===== config.mk =====
export PLATFORM = asap7
export DESIGN_NAME = alu_seq_ctrl_flat
export DESIGN_NICKNAME = d
export VERILOG_FILES = /design/src/rtl/alu_seq_ctrl_pkg.sv /design/src/rtl/alu_seq_ctrl_if.sv /design/src/rtl/alu_seq_ctrl.sv /design/src/flat_wrapper.sv
export SDC_FILE = /design/constraint.sdc
export NUM_CORES = 1
export LEC_CHECK = 0
export ABC_AREA = 1
export ABC_CLOCK_PERIOD_IN_PS = 640
export CORE_UTILIZATION = 35
export CORNER = TC
export DETAILED_ROUTE_END_ITERATION = 6
export DONT_BUFFER_PORTS = 1
export GPL_ROUTABILITY_DRIVEN = 0
export GPL_TIMING_DRIVEN = 0
export PLACE_DENSITY = 0.61
export SYNTH_ARGS = -nofsm -noshare
export SYNTH_HDL_FRONTEND = slang
export SYNTH_SLANG_ARGS = --single-unit

===== constraint.sdc =====
# times in ps, capacitances in fF
create_clock -name clk -period 640 [get_ports clk]
set_input_delay 0 -clock clk [delete_from_list [all_inputs] [get_ports clk]]
set_output_delay 0 -clock clk [all_outputs]
set_load 1 [all_outputs]

===== src/rtl/alu_seq_ctrl_pkg.sv =====
// Shared types for the ALU instruction sequencer: operand-source select and opcode layout.
package alu_seq_ctrl_pkg;

   typedef enum logic [1:0] {
      SRC_IMM = 2'd0,
      SRC_REG = 2'd1,
      SRC_MEM = 2'd2
   } data_src_t;

   localparam logic [1:0] SRC_SPECIAL = 2'd3;
   localparam logic [2:0] OP_NOP      = 3'b000;
   localparam logic [2:0] OP_HALT     = 3'b111;

   // Bit layout of an opcode byte, msb first.
   typedef struct packed {
      logic [2:0] op;
      logic [1:0] src;
      logic       wr_cy;
      logic       wr_a;
      logic       cond_z;
   } opcode_t;

endpackage


===== src/rtl/alu_seq_ctrl_if.sv =====
// Instruction-stream and memory-read handshake bundle between program memory and the sequencer.
interface alu_seq_ctrl_if;

   logic       instr_valid;
   logic [7:0] instr_data;
   logic       instr_ready;
   logic       mem_req;
   logic [7:0] mem_addr;
   logic       mem_ack;

   modport master (
      input  instr_valid, instr_data, mem_ack,
      output instr_ready, mem_req, mem_addr
   );

   modport slave (
      output instr_valid, instr_data, mem_ack,
      input  instr_ready, mem_req, mem_addr
   );

endinterface


===== src/rtl/alu_seq_ctrl.sv =====
// Byte-stream instruction sequencer driving operand select, ALU op and write strobes.
// Optional ALU_SEQ_STALL_CNT_EN adds a saturating stall_cnt output.
module alu_seq_ctrl
   import alu_seq_ctrl_pkg::*;
#(
   parameter int unsigned MEM_TIMEOUT = 15,
   parameter int unsigned CNT_W       = 16
) (
   input  logic             clk,
   input  logic             rst,
   input  logic             start,
   alu_seq_ctrl_if.master   bus,
   input  logic             flag_z,
   output data_src_t        data_src,
   output logic [7:0]       immediate,
   output logic [2:0]       reg_sel,
   output logic [2:0]       op,
   output logic             ce_a,
   output logic             ce_cy,
   output logic             busy,
   output logic             halted,
   output logic             err,
   output logic [CNT_W-1:0] retired_cnt
`ifdef ALU_SEQ_STALL_CNT_EN
   ,
   output logic [CNT_W-1:0] stall_cnt
`endif
);

   localparam int unsigned TMO_W = 8;

   typedef enum logic [2:0] {
      S_IDLE,
      S_FETCH_OP,
      S_FETCH_ARG,
      S_MEM_WAIT,
      S_EXEC,
      S_RETIRE,
      S_HALT
   } state_t;

   state_t           state, state_nxt;
   opcode_t          opc_q, opc_nxt;
   logic [7:0]       arg_q, arg_nxt;
   logic [TMO_W-1:0] tmo_cnt, tmo_nxt;
   logic             accept_c;
   logic             pass_c;

   data_src_t        data_src_nxt;
   logic [7:0]       immediate_nxt;
   logic [2:0]       reg_sel_nxt;
   logic [2:0]       op_nxt;
   logic [7:0]       mem_addr_nxt;
   logic             instr_ready_nxt;
   logic             mem_req_nxt;
   logic             busy_nxt;
   logic             halted_nxt;
   logic             err_nxt;
   logic [CNT_W-1:0] retired_nxt;

   assign accept_c = bus.instr_valid && bus.instr_ready;

   // Strobes must see flag_z of the EXEC cycle itself, so they decode the live state.
   assign pass_c = !opc_q.cond_z || flag_z;
   assign ce_a   = (state == S_EXEC) && opc_q.wr_a  && pass_c;
   assign ce_cy  = (state == S_EXEC) && opc_q.wr_cy && pass_c;

   // Next-state and next-output decode.
   always_comb begin
      state_nxt     = state;
      opc_nxt       = opc_q;
      arg_nxt       = arg_q;
      tmo_nxt       = '0;
      data_src_nxt  = data_src;
      immediate_nxt = immediate;
      reg_sel_nxt   = reg_sel;
      op_nxt        = op;
      mem_addr_nxt  = bus.mem_addr;
      err_nxt       = 1'b0;
      retired_nxt   = retired_cnt;

      unique case (state)
         S_IDLE: begin
            if (start) state_nxt = S_FETCH_OP;
         end
         S_FETCH_OP: begin
            if (accept_c) begin
               opc_nxt = opcode_t'(bus.instr_data);
               if (opc_nxt.src == SRC_SPECIAL) begin
                  if (opc_nxt.op == OP_HALT) begin
                     state_nxt = S_HALT;
                  end else begin
                     state_nxt = S_RETIRE;
                     err_nxt   = (opc_nxt.op != OP_NOP);
                  end
               end else begin
                  state_nxt = S_FETCH_ARG;
               end
            end
         end
         S_FETCH_ARG: begin
            if (accept_c) begin
               arg_nxt = bus.instr_data;
               if (opc_q.src == SRC_MEM) begin
                  state_nxt    = S_MEM_WAIT;
                  mem_addr_nxt = bus.instr_data;
               end else begin
                  state_nxt = S_EXEC;
               end
            end
         end
         S_MEM_WAIT: begin
            if (bus.mem_ack) begin
               state_nxt = S_EXEC;
            end else if (tmo_cnt == TMO_W'(MEM_TIMEOUT - 1)) begin
               // Timed-out instruction is dropped without retiring.
               state_nxt = S_FETCH_OP;
               err_nxt   = 1'b1;
            end else begin
               tmo_nxt = tmo_cnt + TMO_W'(1);
            end
         end
         S_EXEC: begin
            state_nxt = S_RETIRE;
         end
         S_RETIRE: begin
            state_nxt   = S_FETCH_OP;
            retired_nxt = retired_cnt + CNT_W'(1);
         end
         S_HALT: begin
            if (start) state_nxt = S_FETCH_OP;
         end
         default: begin
            state_nxt = S_IDLE;
         end
      endcase

      // Datapath controls change only on entry to EXEC and hold until the next one.
      if (state_nxt == S_EXEC) begin
         data_src_nxt  = data_src_t'(opc_nxt.src);
         op_nxt        = opc_nxt.op;
         immediate_nxt = arg_nxt;
         reg_sel_nxt   = arg_nxt[2:0];
      end

      instr_ready_nxt = (state_nxt == S_FETCH_OP) || (state_nxt == S_FETCH_ARG);
      mem_req_nxt     = (state_nxt == S_MEM_WAIT);
      busy_nxt        = (state_nxt != S_IDLE) && (state_nxt != S_HALT);
      halted_nxt      = (state_nxt == S_HALT);
   end

   // State and registered outputs.
   always_ff @(posedge clk or posedge rst) begin
      if (rst) begin
         state           <= S_IDLE;
         opc_q           <= '0;
         arg_q           <= '0;
         tmo_cnt         <= '0;
         data_src        <= SRC_IMM;
         immediate       <= '0;
         reg_sel         <= '0;
         op              <= '0;
         bus.mem_addr    <= '0;
         bus.instr_ready <= 1'b0;
         bus.mem_req     <= 1'b0;
         busy            <= 1'b0;
         halted          <= 1'b0;
         err             <= 1'b0;
         retired_cnt     <= '0;
      end else begin
         state           <= state_nxt;
         opc_q           <= opc_nxt;
         arg_q           <= arg_nxt;
         tmo_cnt         <= tmo_nxt;
         data_src        <= data_src_nxt;
         immediate       <= immediate_nxt;
         reg_sel         <= reg_sel_nxt;
         op              <= op_nxt;
         bus.mem_addr    <= mem_addr_nxt;
         bus.instr_ready <= instr_ready_nxt;
         bus.mem_req     <= mem_req_nxt;
         busy            <= busy_nxt;
         halted          <= halted_nxt;
         err             <= err_nxt;
         retired_cnt     <= retired_nxt;
      end
   end

`ifdef ALU_SEQ_STALL_CNT_EN
   logic stall_c;

   assign stall_c = (((state == S_FETCH_OP) || (state == S_FETCH_ARG)) && !bus.instr_valid)
                    || (state == S_MEM_WAIT);

   // Cycles lost to an empty instruction stream or to memory latency.
   always_ff @(posedge clk or posedge rst) begin
      if (rst) begin
         stall_cnt <= '0;
      end else if (start && ((state == S_IDLE) || (state == S_HALT))) begin
         stall_cnt <= '0;
      end else if (stall_c && (stall_cnt != '1)) begin
         stall_cnt <= stall_cnt + CNT_W'(1);
      end
   end
`endif

endmodule

===== src/flat_wrapper.sv =====
// flat-port wrapper written by rule: the top's interface ports become plain ports
module alu_seq_ctrl_flat import alu_seq_ctrl_pkg::*;
#(
   parameter int unsigned MEM_TIMEOUT = 15,
   parameter int unsigned CNT_W       = 16
)
  (clk, rst, start, flag_z, data_src, immediate, reg_sel, op, ce_a, ce_cy, busy, halted, err, retired_cnt, bus_instr_valid, bus_instr_data, bus_mem_ack, bus_instr_ready, bus_mem_req, bus_mem_addr);
  alu_seq_ctrl_if bus_i ();
  input  logic clk;
  input  logic rst;
  input  logic start;
  input  logic flag_z;
  output data_src_t data_src;
  output logic [7:0] immediate;
  output logic [2:0] reg_sel;
  output logic [2:0] op;
  output logic ce_a;
  output logic ce_cy;
  output logic busy;
  output logic halted;
  output logic err;
  output logic [CNT_W-1:0] retired_cnt;
  input wire logic [$bits(bus_i.instr_valid)-1:0] bus_instr_valid;
  input wire logic [$bits(bus_i.instr_data)-1:0] bus_instr_data;
  input wire logic [$bits(bus_i.mem_ack)-1:0] bus_mem_ack;
  output wire logic [$bits(bus_i.instr_ready)-1:0] bus_instr_ready;
  output wire logic [$bits(bus_i.mem_req)-1:0] bus_mem_req;
  output wire logic [$bits(bus_i.mem_addr)-1:0] bus_mem_addr;
  assign bus_i.instr_valid = bus_instr_valid;
  assign bus_i.instr_data = bus_instr_data;
  assign bus_i.mem_ack = bus_mem_ack;
  assign bus_instr_ready = bus_i.instr_ready;
  assign bus_mem_req = bus_i.mem_req;
  assign bus_mem_addr = bus_i.mem_addr;
  alu_seq_ctrl #(.MEM_TIMEOUT(MEM_TIMEOUT), .CNT_W(CNT_W)) u_core (.clk(clk), .rst(rst), .start(start), .bus(bus_i), .flag_z(flag_z), .data_src(data_src), .immediate(immediate), .reg_sel(reg_sel), .op(op), .ce_a(ce_a), .ce_cy(ce_cy), .busy(busy), .halted(halted), .err(err), .retired_cnt(retired_cnt));
endmodule

==> out/results.ini, run 1 <==
[run_status]
status=complete, no violations

[placed_design]
place_area_um2=60.5
portBuffers=0
dp_hpwl_um=728
dp_cells=529

[timing]
finalHoldViolations=0
finalCritPeriodShare_pct=54.9
finClkSkew_ps=4.18
timing.setup.tns_ps=0
worstMarginPinSlew_ps=88.2
rsz0062_at_grt=false
relSlewSlack_pct=72.4
setup_violations=0
max_freq_mhz=2850
drv_slew=0
period_needed_ps=351

[min_path]
hp-class=input pin to register

[cells_and_area]
drive_above_1_share_pct=28.0
stdcell_area_um2=65.3
fin_nets=509
antenna_cells=0
area_growth_pct=20.7
final_cells=587

[global_route]
grt_pass1_vias=3317
overflow=0
grt_pass1_wl_um=1640
grt_max_degree=21
grtUsageTotal_pct=6.23

[clock_network]
clk_latency_ps=63
htreeDepth=3
cts_buffer_depth=2
cts_resized=0
cts_buffers=9
cts-root-buf=BUFx4
postCtsSetupBuffers=0
cts_tree=built
clk_pin_slew_worst_paths_ps=20
clock_sinks=69

[power]
p_leak_nw=42.9
finalPower_w=0.000554
p_clk_share_pct=15.4
p_sw_share_pct=42.0
peakVddDrop_uv=1990
power_density_mw_per_mm2=8490
p_switching_w=0.000233
power_frac_seq_pct=34.9
internal-power_w=0.000321
power_frac_comb_pct=49.7

[floorplanning]
boundaryPins=61
rows=45
die_x_um=14.4
die_h_um=14.4
start_util_pct=36.0
core_area_um2=150
die-area_um2=208

[yosys]
synth_comb_area_leader=simple AND/OR/NAND/NOR gates
synth-simple-area-share_pct=28.5
ys.warnings.count=1
synth_area_leaders=DFFASRHQNx1, NOR2x1, INVx1, NOR3x1, AO21x1
yosys-top-cells-count=DFFASRHQNx1, INVx1, NOR2x1, AO21x1, NAND2x1
synth-xor-area-share_pct=3.85
async_reset_ff_share_pct=100
ys_seq_area_share_pct=48.3
avgSynthCellArea_um2=0.147
syn-instance-count=368
syn_area_um2=54.1
postSynthRegisterBits=69
synth_compound_area_share_pct=10.1
yosysMostFrequentCell=DFFASRHQNx1
synth_cell_types=29
yosysTopAreaCellShare_pct=48.3
synth_top_area_cell=DFFASRHQNx1
synth_fa_ha_area_share_pct=0
ys.flop_type=DFFASRHQNx1

[detailed_routing]
drt_iter0_markers=99
routed_wl_um=1010
dr_wl_m3_um=465
drtPass1Iterations=4
vias=3421
drc_errors=0
ant_nets=0
wl_per_cell_um=1.72
m4_length_um=118
wl_m2_um=403
vias_per_cell=5.83

[worst_setup_path]
endpoint_kind=register
startpoint_type=register
crit_type=register to register
critPathRequiredTime_ps=685
arrival_ps=397
crit_fanout=10

[job]
cap_violations=0

## per-stage QoR
step	utilization, %	hold slack (ps)	setup slack (ps)
global route	43.5	1.15	281
floorplan	-	7.90	314
global placement	39.7	8.32	295
CTS	43.5	2.01	291
detailed placement	40.3	1.20	292
finish	43.5	4.95	289
## timing repair
| item | CTS | global route |
|---|---|---|
| endpoints found under the hold margin | 112 | 0 |
| endpoints found under the setup margin | 0 | 0 |
| hold buffers | 45 | 0 |
## worst max-delay path, stage by stage, from the launching register on
cell         delay [ps]
DFFASRHQNx1          95
INVx4                20
NAND2x2              15
NOR2x2               16
AND3x1               29
BUFx6f               24
NOR2x2               21
NAND3x2              31
BUFx4f               39
NOR3x1               24
NOR2x2               12
## power by group through the flow
stage	registers [W]	clock network, W	logic, W
final	0.000194	0.0000852	0.000276
after CTS	0.000194	0.0000867	0.000277
after floorplan	0.000195	0	0.000241
after global routing	0.000196	0.0000908	0.000290
after global placement	0.000197	0	0.000262
after detailed placement	0.000197	0	0.000265
## path summary, 6_finish.rpt
check	start	to	cells after the start	slack [ps]
worst max register to register	u_core.state[1]$_DFF_PP0_	u_core.immediate[2]$_DFFE_PP0P_	10	289
max in group asynchronous	rst	u_core.bus.mem_addr[3]$_DFFE_PP0P_	8	535
worst min-delay path	bus_instr_data[6]	u_core.opc_q[6]$_DFF_PP0_	4	5
worst max-delay path	u_core.state[1]$_DFF_PP0_	u_core.immediate[2]$_DFFE_PP0P_	10	289
min in group asynchronous	rst	u_core.bus.mem_req$_DFF_PP0_	6	16
worst min register to register	u_core.retired_cnt[6]$_DFFE_PP0P_	u_core.retired_cnt[6]$_DFFE_PP0P_	1	62
## state kept, by name, indices dropped and copies added, names as in the netlist, 2 cells and up
name,flops
u_core.opc_q,8
u_core.arg_q,8
u_core.reg_sel,2
u_core.tmo_cnt,8
u_core.immediate,6
u_core.op,3
u_core.retired_cnt,16
u_core.bus.mem_addr,8
u_core.state,3
u_core.data_src,2
## routing by layer
layer	share of wire, %	global-route usage, %	vias up
M5	2.2	1.53	0
M1	-	-	1309
M6	0	0	0
M4	12	3.41	33
M3	46	11.3	195
M2	40	14.5	1884
M7	0	0	-
## cells by family after synthesis
| group | Yosys count |
|---|---|
| xor gates and xnor gates | 13 |
| DFF | 69 |
| AOI/OAI and AO/OA | 54 |
| and+or+nand+nor | 144 |
| buffers and inverters | 87 |
| other | 1 |
## final cells by class
cell class                      instances  area, µm²
Fill cell                             728       84.9
Sequential cell                        69       26.2
Multi-Input combinational cell        211       23.0
Timing Repair Buffer                   48       4.04
Tie cell                               69       3.02
Inverter                               64       2.93
Tap cell                               90       2.62
Buffer                                 23       2.03
Clock buffer                           12       1.47
Clock inverter                          1     0.0729
## placed cells by master (no fill, tap or decap), types with 2 or more instances in the layout
master / instances
AO21x1: 27
AND4x1: 3
BUFx6f: 4
INVx2: 4
OR4x1: 2
OR3x1: 6
INVx3: 2
AOI21x1: 15
BUFx12f: 2
NOR2x2: 16
BUFx2: 62
OAI21x1: 7
INVx1: 58
NAND3x1: 3
XOR2x2: 13
BUFx8: 2
NAND2x2: 4
NOR3x1: 15
OA21x2: 2
BUFx4: 9
NAND2x1: 23
NOR2x1: 44
AND3x1: 17
OA211x2: 3
DFFASRHQNx1: 69
AND2x2: 9
TIEHIx1: 69
No activity file was read; power rests on OpenSTA's default activity.
==> inputs of run 2 (changes only) <==
--- a/config.mk
+++ b/config.mk
@@ -6,14 +6,14 @@
 export NUM_CORES = 1
 export LEC_CHECK = 0
 export ABC_AREA = 1
-export ABC_CLOCK_PERIOD_IN_PS = 640
+export ABC_CLOCK_PERIOD_IN_PS = 300
 export CORE_UTILIZATION = 35
 export CORNER = TC
 export DETAILED_ROUTE_END_ITERATION = 6
 export DONT_BUFFER_PORTS = 1
 export GPL_ROUTABILITY_DRIVEN = 0
 export GPL_TIMING_DRIVEN = 0
-export PLACE_DENSITY = 0.61
+export PLACE_DENSITY = 0.63
 export SYNTH_ARGS = -nofsm -noshare
 export SYNTH_HDL_FRONTEND = slang
 export SYNTH_SLANG_ARGS = --single-unit
==> constraint.sdc (replaced) <==
# times in ps, capacitances in fF
create_clock -name clk -period 300 [get_ports clk]
set_input_delay 0 -clock clk [delete_from_list [all_inputs] [get_ports clk]]
set_output_delay 0 -clock clk [all_outputs]
set_load 1 [all_outputs]
==> run 2 against run 1 <==
Die area stayed put. Global-route usage is 0.12 points higher. First-iteration DRC count is 30% lower. Combinational power increased to 2.7 times the previous value. Sequential power is 110% higher. Clock power up 110%. Worst setup slack got worse by 290 ps. Clock-buffer cell count up 1. Design area rose by 6.8%. Utilization increased by 3.0 points. The run now ends with setup timing unresolved. Hold slack worse by 3.8 ps.
==> out/results.ini, run 2 (synthesis results as in run 1) <==
[run_status]
status=complete, but fails checks
violations=setup timing

[cells_and_area]
antenna_cells=0
nFillCells=721
area_growth_pct=28.9
fin_nets=537
layout_common_cells=DFFASRHQNx1, TIEHIx1, BUFx2, INVx1, NOR2x1
stdcell_area_um2=69.8
drive_above_1_share_pct=34.7
regMostFlops=u_core.retired_cnt
largest_reg_flops=16

[detailed_routing]
wl_per_cell_um=1.72
vias_per_cell=5.86
drtPass1Iterations=4
routed_wl_um=1060
ant_nets=0
drt_iter0_markers=69
vias=3620
drc_errors=0

[worst_setup_path]
crit_fanout=10
crit_type=register to register
startpoint_type=register
ff2ff_setup_slack_ps=-2
critPathRequiredTime_ps=347
endpoint_kind=register
arrival_ps=349

[power]
p_leak_nw=49.3
power_density_mw_per_mm2=19000
peakVddDrop_uv=5220

[clock_network]
htreeDepth=3
cts_buffer_depth=2
clock_sinks=69
cts-root-buf=BUFx4
cts_tree=built
cts_buffers=9
clk_pin_slew_worst_paths_ps=21
clk_latency_ps=64

[floorplanning]
die-area_um2=208
rows=45
boundaryPins=61
core_area_um2=150
start_util_pct=36.0
die_x_um=14.4
die_h_um=14.4

[placed_design]
place_area_um2=60.4
portBuffers=0
dp_hpwl_um=735

[timing]
whs_ps=1.12
max_freq_mhz=3310
drv_slew=0
finalCritPeriodShare_pct=101
relSlewSlack_pct=72.8
finClkSkew_ps=4.52
setup_violations=1
rsz0062_at_grt=true
finalHoldViolations=0
worstMarginPinSlew_ps=87.0
period_needed_ps=302
fin_ws_ps=-1.84

[global_route]
grt_max_degree=27
grt_pass1_vias=3401
overflow=0
grtUsageTotal_pct=6.35
grt_pass1_wl_um=1680

[min_path]
hp-class=input pin to asynchronous set/reset pin

[job]
cap_violations=0

[run 2: area by class of cell]
cell class                 count  area [µm²]  area share [%]
tap                           90        2.62            3.76
sequential                    69        26.2            37.5
inverter                      64        2.97            4.26
clock buffer                  13        1.34            1.92
tie                           69        3.02            4.33
timing repair buffer          77        6.79            9.74
buffer                        22        2.32            3.32
multi-input combinational    211        24.3            34.9
clock inverter                 3       0.233           0.334
[run 2: stage by stage]
| step | std cells | setup TNS [ps] | setup slack [ps] | total power, W | util, % |
|---|---|---|---|---|---|
| finish | 618 | -1.84 | -1.84 | 0.00133 | 46.4 |
| global route | 618 | -42.6 | -9.18 | 0.00138 | 46.4 |
| CTS | 603 | -0.382 | -0.382 | 0.00125 | 44.6 |
| detailed placement | 528 | -583 | -44.3 | 0.000990 | 40.2 |
| global placement | 526 | -541 | -41.2 | 0.000982 | 39.8 |
| floorplan | 436 | -227 | -18.8 | 0.000933 | - |
[run 2: what timing repair did]
item / CTS / global route
hold buffers: 45 / 1
setup buffers: 13 / 15
gates cloned: 1 / 0
hold endpoints to repair: 113 / 1
resized for setup: 13 / 14
pin swaps: 9 / 14
setup endpoints to repair: 18 / 15
[run 2: worst max-delay path, cell delays in order (launching register included)]
cell         delay (ps)
DFFASRHQNx1          82
BUFx3                32
NOR2x2               17
NAND2x2              18
OAI21x1              22
NOR2x2               22
NAND3x2              22
BUFx12f              28
NOR3x1               22
NOR2x2               11
[run 2: worst paths after layout]
kind / endpoint / cells after the start / from
worst max-delay path: u_core.reg_sel[0]$_DFFE_PP0P_ / 9 / u_core.state[0]$_DFF_PP0_
worst max register to register: u_core.reg_sel[0]$_DFFE_PP0P_ / 9 / u_core.state[0]$_DFF_PP0_
max in group asynchronous: u_core.tmo_cnt[4]$_DFF_PP0_ / 6 / rst
min in group clk: u_core.bus.mem_addr[5]$_DFFE_PP0P_ / 4 / bus_instr_data[5]
worst min-delay path: u_core.retired_cnt[4]$_DFFE_PP0P_ / 5 / rst
worst min register to register: u_core.retired_cnt[6]$_DFFE_PP0P_ / 1 / u_core.retired_cnt[6]$_DFFE_PP0P_
[run 2: layer usage]
| layer | global-route usage (%) | share of wire, % | wire length [µm] | vias up |
|---|---|---|---|---|
| M1 | - | - | - | 1361 |
| M7 | 0 | 0 | 0 | - |
| M2 | 14.2 | 38 | 403 | 2016 |
| M4 | 3.32 | 13 | 135 | 32 |
| M5 | 1.69 | 2.0 | 21 | 2 |
| M6 | 0 | 0.094 | 1 | 0 |
| M3 | 12.1 | 47 | 500 | 209 |
[run 2: report_power, final]
part           switching (W)  internal (W)  total [W]
logic               0.000422      0.000317   0.000739
clock network      0.0000964     0.0000816   0.000178
registers          0.0000455      0.000363   0.000409
